[config.mk]
export PLATFORM = asap7
export DESIGN_NAME = branch_predictor
export DESIGN_NICKNAME = d
export VERILOG_FILES = /design/src/rtl/branch_predictor.sv
export SDC_FILE = /design/constraint.sdc
export NUM_CORES = 1
export LEC_CHECK = 0
export ABC_AREA = 1
export BUFFER_PORTS_ARGS = -buffer_cell BUFx2_ASAP7_75t_R
export CAP_MARGIN = 20
export CORE_ASPECT_RATIO = 1.4
export CORE_MARGIN = 1
export CORE_UTILIZATION = 50
export CORNER = TC
export DETAILED_ROUTE_END_ITERATION = 7
export PLACE_DENSITY = 0.68
export SLEW_MARGIN = 20
export SYNTH_ARGS = -nofsm -noshare
export SYNTH_HDL_FRONTEND = slang
export SYNTH_SLANG_ARGS = --single-unit
[constraint.sdc]
# times in ps, capacitances in fF
create_clock -name clk -period 1270 [get_ports clk]
set_clock_uncertainty 20 [all_clocks]
set_input_delay 190.5 -clock clk [delete_from_list [all_inputs] [get_ports clk]]
set_output_delay 190.5 -clock clk [all_outputs]
set_load 2 [all_outputs]
[src/rtl/branch_predictor.sv]
// Fetch-stage branch predictor: direct-mapped BTB with 2-bit direction counters,
// updated from execute, plus wrapping resolved/mispredicted branch counters.
module branch_predictor #(
  parameter int unsigned ENTRIES = 16,
  parameter int unsigned MODE    = 1
) (
  input  logic        clk,
  input  logic        rst,
  input  logic [31:0] f_pc,
  output logic        f_pred_taken,
  output logic [31:0] f_pred_target,
  input  logic        e_valid,
  input  logic [31:0] e_pc,
  input  logic        e_taken,
  input  logic [31:0] e_target,
  input  logic        e_pred_taken,
  input  logic [31:0] e_pred_target,
  output logic        e_mispredict,
  output logic [31:0] n_branches,
  output logic [31:0] n_mispredicts
);

  localparam int unsigned IDX_W = $clog2(ENTRIES);
  localparam int unsigned TAG_W = 32 - IDX_W - 2;
  localparam logic        BTB_ON = (MODE != 0);

  logic [ENTRIES-1:0] valid_q;
  logic [TAG_W-1:0]   tag_q    [ENTRIES];
  logic [31:0]        target_q [ENTRIES];
  logic [1:0]         ctr_q    [ENTRIES];

  logic [IDX_W-1:0] f_idx, e_idx;
  logic [TAG_W-1:0] f_tag, e_tag;
  logic             f_hit, e_hit;
  logic [1:0]       e_ctr, ctr_next;
  logic             tbl_we;

  // Word-aligned instructions: the low PC bits carry no information.
  logic unused_pc_bits;
  assign unused_pc_bits = ^{f_pc[1:0], e_pc[1:0]};

  assign f_idx = f_pc[IDX_W+1:2];
  assign f_tag = f_pc[31:IDX_W+2];
  assign e_idx = e_pc[IDX_W+1:2];
  assign e_tag = e_pc[31:IDX_W+2];

  // Zero-latency lookup; no bypass from a same-cycle update.
  always_comb begin
    f_hit         = valid_q[f_idx] && (tag_q[f_idx] == f_tag);
    f_pred_taken  = BTB_ON && f_hit && ctr_q[f_idx][1];
    f_pred_target = f_pred_taken ? target_q[f_idx] : f_pc + 32'd4;
  end

  assign e_mispredict = e_valid &&
                        ((e_taken != e_pred_taken) ||
                         (e_taken && (e_target != e_pred_target)));

  // Saturating direction counter update for the resolved entry.
  always_comb begin
    e_hit    = valid_q[e_idx] && (tag_q[e_idx] == e_tag);
    e_ctr    = ctr_q[e_idx];
    ctr_next = e_ctr;
    if (e_taken) begin
      if (e_ctr != 2'b11) ctr_next = e_ctr + 2'd1;
    end else begin
      if (e_ctr != 2'b00) ctr_next = e_ctr - 2'd1;
    end
    tbl_we = BTB_ON && e_valid && !rst;
  end

  always_ff @(posedge clk) begin
    if (rst) begin
      valid_q       <= '0;
      n_branches    <= 32'd0;
      n_mispredicts <= 32'd0;
    end else if (e_valid) begin
      n_branches    <= n_branches + 32'd1;
      n_mispredicts <= n_mispredicts + 32'(e_mispredict);
      if (BTB_ON && !e_hit && e_taken) valid_q[e_idx] <= 1'b1;
    end
  end

  // Payload fields are qualified by valid and need no reset.
  always_ff @(posedge clk) begin
    if (tbl_we) begin
      if (e_hit) begin
        ctr_q[e_idx] <= ctr_next;
        if (e_taken) target_q[e_idx] <= e_target;
      end else if (e_taken) begin
        tag_q[e_idx]    <= e_tag;
        target_q[e_idx] <= e_target;
        ctr_q[e_idx]    <= 2'b10;
      end
    end
  end

endmodule
==> run metrics, run 1 <==
status finished, violations left; failing checks max-slew violations; Mapped Cells 7599; WL M2 8.49 mm; setup TNS 0 ps; FFs w/ async S/R, synth 0%; # Post-CTS Setup Buffers 0; Max clock buf depth 3; Hold Crit Class reg -> reg; Max VDD drop 0.00215 V; Synth cell types 45; Post-DRT Antenna Nets 0; largest net degree at the start of global routing 104; Top Ports 231; slew margin rel. -5.70%; PwrDens 3170 nW/um^2; core region area 1820 um^2; DP HPWL 15.3 mm; Primary FF master, synth DFFHQNx1; Worst Setup End Kind output port; global-route usage over all layers 14.1%; critical path type in -> out; n_diodes 0; via count 65300; fillers 9491; share of layout cells above drive strength 1 13.3%; root buffer cell BUFx16f; H-tree depth 2; vias per inst 8.27; Area Growth Syn to Fin 2.65%; Reg clk slew, reported paths 15 ps; Die H 52.6 um; Synth Register Bits 1040; startpoint types input port; Multi-input gate area 526 um^2; required time worst endpoint 1060 ps; detailed-route DRC error count 0; Sink Count 1040; buffers added on ports 228; max-slew violation count 33; DIE AREA 2010 um^2; sequential share of the synthesized area 33.1%; GRT Residual Overflow 0; Sequential Area 303 um^2; vias in the first global route 57800; Period Utilization, post-route 87.0%; syn nets 7732; drt first pass iters 7; Die W 38.2 um; Initial Utilization 50.2%; RSZ-0062 raised after global routing false; minimum clock period 1106 ps; MaxCap Viol Count 0; fmax 905 MHz; wire per inst 3.06 um; placed cell area 908 um^2; wire length of the first global-routing pass 34.8 mm; critical path fanouts, max 76; Arr. time, crit path 895 ps; final WL 24.1 mm; CTS tree built; DR WL M4 2.59 mm; initial DRC count 1110; Post-CTS Resized 0; hold_ws 32.2 ps; worst-margin pin slew 338 ps; final instance area 939 um^2; LEAKAGE 742 nW; total power after layout 2.98 mW; gpl congestion 0.597; yosys warns 1; M3 routed WL 12.5 mm; Mapped Avg Cell Area 0.120 um^2; cts hold-fix bufs 0; Nets 7510; Hold Vio Cnt, Final 0; number of core rows 187; Synth Cell Area 915 um^2; cts bufs inserted 54; Worst-Skew Late Latency 101 ps; Final setup viols 0
## sequential cells by signal, summed over array words and instances, names as in the netlist
| name | cells |
|---|---|
| tag_q | 416 |
| n_branches | 32 |
| ctr_q | 32 |
| target_q | 512 |
| valid_q | 16 |
| n_mispredicts | 32 |
## power breakdown
group | leakage [nW] | total (mW) | internal, mW | switching (mW)
Clock | 46.9 | 0.857 | 0.492 | 0.365
Sequential | 234 | 1.43 | 1.26 | 0.166
Combinational | 461 | 0.694 | 0.320 | 0.374
Total | 742 | 2.98 | 2.07 | 0.905
## final cells by class
cell class	instances	share of cell area, %
multi-input cells	5127	56.0
inverters	816	3.85
well taps	468	1.45
repair buffers	338	3.19
clock buffers	85	2.96
clock inverters	17	0.320
flip-flops and latches	1040	32.3
## synthesized netlist by cell type (9+ instances only)
cell type / n / share of area, %
AND2x2: 94 / 0.90
AND2x4: 10 / 0.16
AND3x1: 119 / 1.1
AND4x1: 21 / 0.23
AND5x1: 10 / 0.13
AO21x1: 677 / 6.5
AO221x1: 42 / 0.67
AO22x1: 14 / 0.20
AO32x1: 16 / 0.20
AOI211x1: 9 / 0.17
AOI21x1: 418 / 5.3
AOI221x1: 9 / 0.20
AOI22x1: 47 / 0.75
BUFx2: 454 / 3.6
BUFx3: 83 / 0.79
BUFx4f: 46 / 0.59
BUFx6f: 23 / 0.37
DFFHQNx1: 1040 / 33
INVx1: 810 / 3.9
NAND2x1: 811 / 7.8
NAND3x1: 124 / 2.2
NOR2x1: 1208 / 12
NOR2x2: 16 / 0.25
NOR3x1: 35 / 0.61
OA211x2: 98 / 1.2
OA21x2: 182 / 2.0
OA22x2: 39 / 0.62
OAI21x1: 927 / 12
OAI22x1: 22 / 0.35
OR3x1: 67 / 0.64
OR4x1: 10 / 0.11
XOR2x2: 78 / 1.4
## layer usage
metal  GRT usage (%)  part of all wire, %  vias up
M4              2.85                   11      349
M6           0.00311                0.029        2
M7            0.0629                0.050        -
M3              31.1                   52     3911
M5              1.97                  2.1        6
M1                 -                    -    24300
M2              31.9                   35    36700
## stage by stage
| step | cells | utilization (%) | setup slack [ps] |
|---|---|---|---|
| final | 7891 | 51.5 | 164 |
| after global routing | 7891 | 51.5 | 169 |
| after CTS | 7889 | 51.5 | 211 |
| after detailed placement | 7787 | 49.8 | 209 |
| after global placement | 7784 | 49.8 | 203 |
| after floorplan | 7599 | - | 479 |
## cells in the final DEF, fill, tap and decap left out, types with 14 or more instances in the layout
cell,n
OA211x2,98
AO22x1,14
AND2x2,94
AOI22x1,47
AND4x1,21
BUFx2,231
OA22x2,39
AND3x1,119
XOR2x2,78
AO32x1,16
NOR2x2,16
AO21x1,677
BUFx10,16
NAND2x1,811
DFFHQNx1,1040
OA21x2,182
AO221x1,42
BUFx3,66
NAND3x1,124
OR3x1,67
BUFx24,51
INVx1,806
NOR3x1,35
BUFx6f,39
AOI21x1,418
OAI21x1,927
OAI22x1,22
NOR2x1,1208
## final timing paths
check | from | endpoint | slack, ps | depth (start not counted)
worst min register to register | tag_q[7][24] | tag_q[7][24] | 32 | 1
worst max-delay path | f_pc[2] | f_pred_target[2] | 164 | 18
worst min-delay path | tag_q[7][24] | tag_q[7][24] | 32 | 1
worst max register to register | tag_q[0][14] | tag_q[14][0] | 641 | 17
## critical path, cell delays in order
cell and delay, ps:
BUFx8 27, BUFx6f 66, AND2x2 86, BUFx6f 53, AOI22x1 33, NAND3x1 25, NAND3x1 15, NAND2x1 39
XOR2x2 37, NAND2x1 14, NOR2x1 19, INVx1 14, NOR2x1 13, NAND3x1 30, BUFx3 47, OAI21x1 20
NAND2x1 20, BUFx2 24
## cells by family (layout without fill, tap and decap cells)
family	Yosys count	after routing	share of synthesized area (%)
xor gates and xnor gates	87	87	1.53
DFF	1040	1040	33.1
AOI/OAI and AO/OA	2501	2501	30.1
buffers and inverters	1432	1256	9.43
and+or+nand+nor	2537	2537	25.8
adders and majority gates	2	2	0.0287
Power figures use the tool's default switching activity.
==> run 2, diff against run 1 <==
--- a/config.mk
+++ b/config.mk
@@ -6,6 +6,7 @@
 export NUM_CORES = 1
 export LEC_CHECK = 0
 export ABC_AREA = 1
+export ABC_CLOCK_PERIOD_IN_PS = 1365
 export BUFFER_PORTS_ARGS = -buffer_cell BUFx2_ASAP7_75t_R
 export CAP_MARGIN = 20
 export CORE_ASPECT_RATIO = 1.4
@@ -13,6 +14,7 @@
 export CORE_UTILIZATION = 50
 export CORNER = TC
 export DETAILED_ROUTE_END_ITERATION = 7
+export GPL_ROUTABILITY_DRIVEN = 1
 export PLACE_DENSITY = 0.68
 export SLEW_MARGIN = 20
 export SYNTH_ARGS = -nofsm -noshare
==> constraint.sdc (replaced) <==
# times in ps, capacitances in fF
create_clock -name clk -period 1365 [get_ports clk]
set_clock_uncertainty 20 [all_clocks]
set_input_delay 204.75 -clock clk [delete_from_list [all_inputs] [get_ports clk]]
set_output_delay 204.75 -clock clk [all_outputs]
set_load 2 [all_outputs]
==> run 2 against run 1 <==
The flow now finishes without violations. Routed wire length decreased by 1.1%. Worst setup slack improved by 26 ps. Cell count shrank 0.11%. Via count shrank 0.66%. Sequential share of layout area about the same. Global-route usage fell by 0.15 points. Sequential power fell by 7%. Combinational power shrank 7.1%. Core utilization is essentially flat. Clock-buffer cell count is 3 higher. First-iteration DRC count is 11% lower.
==> run metrics, run 2 (same netlist as run 1, synthesis figures left out) <==
status complete, no violations; Die H 52.6 um; detailed-route DRC error count 0; Finished Layout Cells 7882; core region area 1820 um^2; setup TNS 0 ps; Area Growth Syn to Fin 2.68%; Worst-Skew Late Latency 101 ps; buffers added on ports 228; register name with the most flops target_q; GRT Residual Overflow 0; slew margin rel. 8.34%; PwrDens 2980 nW/um^2; share of layout cells above drive strength 1 13.2%; cts bufs inserted 54; fmax 851 MHz; Initial Utilization 50.2%; Clk pwr share 29.4%; critical path type in -> out; H-tree depth 2; LEAKAGE 741 nW; Max clock buf depth 3; n_diodes 0; via count 64800; root buffer cell BUFx16f; cts hold-fix bufs 0; dpl cells 7774; commonest non-fill, non-tap cell in the layout NOR2x1; DIE AREA 2010 um^2; wire per inst 3.03 um; drt first pass iters 4; Worst Setup End Kind output port; Reg clk slew, reported paths 16 ps; Arr. time, crit path 950 ps; final WL 23.9 mm; minimum clock period 1174 ps; hold_ws 31.9 ps; required time worst endpoint 1140 ps; Sink Count 1040; Max VDD drop 0.00180 V; Largest regs target_q x512, tag_q x416; Seq pwr share 47.5%; DP HPWL 15.0 mm; wire length of the first global-routing pass 34.5 mm; Die W 38.2 um; Post-CTS Resized 0; vias per inst 8.23; largest net degree at the start of global routing 143; Hold Vio Cnt, Final 0; critical path fanouts, max 63; startpoint types input port; P_sw 840 uW; RSZ-0062 raised after global routing false; Hold Crit Class reg -> reg; Period Utilization, post-route 86.0%; # Post-CTS Setup Buffers 0; fillers 9456; number of core rows 187; switching part of the total 30.0%; max FFs per register 512; final instance area 940 um^2; worst-margin pin slew 293 ps; Int Pwr 1.96 mW; most frequent cells in the layout 1208 x NOR2x1, 1040 x DFFHQNx1, 927 x OAI21x1, 811 x NAND2x1, 806 x INVx1; gpl congestion 0.598; Final setup viols 0; vias in the first global route 57700; initial DRC count 993; max-slew violation count 0; Comb power frac 23.1%; Top Ports 231; Post-DRT Antenna Nets 0; placed cell area 906 um^2; MaxCap Viol Count 0; global-route usage over all layers 13.9%; Nets 7501; CTS tree built
[run 2: cell count changes in the layout (fill, tap and decap cells not counted), sizes merged]
| cell | delta |
|---|---|
| BUF | -6 |
| CKINVDC | -1 |
| INV | -2 |
[run 2: through the flow]
stage	worst slack, ps	power [mW]	utilization, %
after floorplan	545	1.92	-
after global placement	255	1.99	49.7
after detailed placement	225	2.00	49.7
after CTS	224	2.80	51.4
after global routing	202	2.86	51.5
final	191	2.80	51.5
[run 2: path summary, 6_finish.rpt]
path	from	endpoint	slack (ps)	cells past startpoint
setup / recovery	f_pc[3]	f_pred_target[11]	191	17
hold / removal	tag_q[7][4]	tag_q[7][4]	32	1
setup reg to reg	tag_q[8][14]	tag_q[13][13]	750	17
hold reg to reg	tag_q[7][4]	tag_q[7][4]	32	1
[run 2: critical path, stage by stage]
cell     delay [ps]
BUFx6f           24
INVx5            95
NOR2x2           31
BUFx10           44
AO22x1           66
OAI21x1          18
AOI21x1          19
INVx1            22
OAI21x1          21
NAND3x1          31
NOR2x1           20
NAND2x1          18
NOR2x1           64
BUFx3            74
NAND3x1          30
NAND2x1          14
BUFx2            24
[run 2: power groups by stage]
stage	Sequential [mW]	Clock, mW	Combinational, mW
3_3_place_gp	1.36	0	0.631
4_1_cts	1.33	0.824	0.641
3_5_place_dp	1.36	0	0.639
6_report	1.33	0.823	0.645
2_1_floorplan	1.35	0	0.573
5_1_grt	1.34	0.848	0.676
[run 2: area by class of cell]
type	instances	area, um^2	share of cell area [%]
clock buffer	88	29.5	3.14
clock inverter	14	2.32	0.247
inverter	816	36.2	3.85
multi-input combinational	5127	526	55.9
sequential	1040	303	32.3
tap	468	13.6	1.45
timing repair buffer	329	29.2	3.11
[run 2: layer usage]
metal	share of wire, %	vias to the layer above	wire, um	GRT usage (%)
M7	0	-	0	0
M6	0	0	0	0
M5	2.6	4	613	2.39
M4	11	418	2690	3.30
M3	52	3816	12300	30.8
M2	34	36300	8210	30.8
M1	-	24300	-	-
==> run 3, diff against run 2 <==
--- a/config.mk
+++ b/config.mk
@@ -15,6 +15,7 @@
 export CORNER = TC
 export DETAILED_ROUTE_END_ITERATION = 7
 export GPL_ROUTABILITY_DRIVEN = 1
+export MAX_ROUTING_LAYER = M5
 export PLACE_DENSITY = 0.68
 export SLEW_MARGIN = 20
 export SYNTH_ARGS = -nofsm -noshare
==> run 3 against run 2 <==
Cell count barely moved. Final area is 0.19% higher. Clock power about the same. Via count fell by 0.26%. Global-route usage rose by 4.3 points. Non-clock buffer count up 7. Total power is essentially flat. Sequential power about the same. Combinational power about the same. Critical path depth is 1 higher.
==> run metrics, run 3 (same netlist as run 1, synthesis figures left out) <==
gpl congestion 0.648; most frequent CP cell NAND2x1; cts bufs inserted 54; root buffer cell BUFx16f; Post-DRT Antenna Nets 0; wire length of the first global-routing pass 34.6 mm; setup TNS 0 ps; PwrDens 2970 nW/um^2; max-slew violation count 0; Int Pwr 1.96 mW; initial DRC count 1180; Clk pwr share 29.4%; Post-CTS Resized 0; number of core rows 187; dpl cells 7781; buffers added on ports 228; Worst Setup End Kind output port; total power after layout 2.80 mW; DP HPWL 15.3 mm; Nets 7508; Period Utilization, post-route 86.1%; max FFs per register 512; detailed-route DRC error count 0; crit path cell chain BUFx8 > AND2x2 > BUFx3 > AOI22x1 > AOI21x1 > OAI21x1 > INVx1 > OAI21x1 > NAND2x1 > INVx1 > NAND3x1 > NOR2x1 > NAND2x1 > NOR2x1 > BUFx6f > NAND3x1 > NAND2x1 > BUFx2; P_sw 839 uW; cts hold-fix bufs 0; n_diodes 0; Hold Crit Class reg -> reg; CTS tree built; required time worst endpoint 1140 ps; worst-margin pin slew 274 ps; drt first pass iters 5; critical path fanouts, max 70; Top Ports 231; Worst-Skew Late Latency 102 ps; DIE AREA 2010 um^2; Die H 52.6 um; share of layout cells above drive strength 1 13.2%; RSZ-0062 raised after global routing false; vias per inst 8.20; Die W 38.2 um; Max clock buf depth 3; fmax 851 MHz; wire per inst 3.04 um; Sink Count 1040; hold_ws 32.0 ps; # Post-CTS Setup Buffers 0; vias in the first global route 57600; Slowest-stage cell, CP AND2x2; MaxCap Viol Count 0; startpoint types input port; Initial Utilization 50.2%; status complete, no violations; Area Growth Syn to Fin 2.87%; register name with the most flops target_q; Comb power frac 23.1%; Max VDD drop 0.00189 V; GRT Residual Overflow 0; via count 64700; global-route usage over all layers 18.2%; slew margin rel. 14.5%; largest net degree at the start of global routing 88; final WL 24.0 mm; fillers 9592; Final setup viols 0; critical path type in -> out; Largest regs target_q x512, tag_q x416; LEAKAGE 746 nW; Reg clk slew, reported paths 19 ps; commonest non-fill, non-tap cell in the layout NOR2x1; core region area 1820 um^2; Finished Layout Cells 7888; switching part of the total 30.0%; minimum clock period 1176 ps; H-tree depth 2; Arr. time, crit path 951 ps; most frequent cells in the layout 1208 x NOR2x1, 1040 x DFFHQNx1, 927 x OAI21x1, 811 x NAND2x1, 806 x INVx1; Crit path largest cell delay 133 ps; Seq pwr share 47.5%; Hold Vio Cnt, Final 0
run 3: power groups by stage:
stage / sequential (mW) / clock, mW / combinational [mW]
after CTS: 1.33 / 0.827 / 0.642
final: 1.33 / 0.824 / 0.646
after global placement: 1.36 / 0 / 0.631
after global routing: 1.34 / 0.853 / 0.676
after detailed placement: 1.36 / 0 / 0.639
after floorplan: 1.35 / 0 / 0.573
run 3: critical path, delay by kind of cell:
| kind | cells | cell delay, ps |
|---|---|---|
| buffers and inverters | 6 | 226 |
| AND/OR/NAND/NOR | 8 | 314 |
| AO/OA/AOI/OAI | 4 | 89 |
run 3: worst paths after layout:
kind              slack [ps]          from  depth (start not counted)                 to
setup / recovery         189       f_pc[2]                         18  f_pred_target[15]
hold / removal            32   tag_q[7][7]                          1        tag_q[7][7]
hold reg to reg           32   tag_q[7][7]                          1        tag_q[7][7]
setup reg to reg         725  tag_q[0][14]                         17      tag_q[15][25]
run 3: final cells by class:
cell class	instances	area, um^2	share of cell area [%]
inverter	816	36.2	3.84
multi-input combinational	5127	526	55.8
sequential	1040	303	32.2
tap	468	13.6	1.45
clock buffer	89	29.7	3.15
timing repair buffer	336	30.5	3.24
clock inverter	12	2.58	0.274
run 3: routing by layer:
| metal | global-route usage, % | part of all wire [%] | vias to the layer above | wire length (um) |
|---|---|---|---|---|
| M1 | - | - | 24300 | - |
| M2 | 31.4 | 35 | 36300 | 8300 |
| M3 | 31.2 | 52 | 3750 | 12500 |
| M4 | 2.84 | 11 | 356 | 2580 |
| M5 | 2.07 | 2.2 | 0 | 531 |
| M6 | - | 0 | 0 | 0 |
| M7 | - | 0 | - | 0 |
run 3: through the flow:
| step | setup slack [ps] | area [um^2] | util (%) |
|---|---|---|---|
| after floorplan | 545 | 915 | - |
| after global placement | 234 | 907 | 49.7 |
| after detailed placement | 232 | 907 | 49.8 |
| after CTS | 232 | 940 | 51.5 |
| after global routing | 183 | 942 | 51.6 |
| final | 189 | 942 | 51.6 |
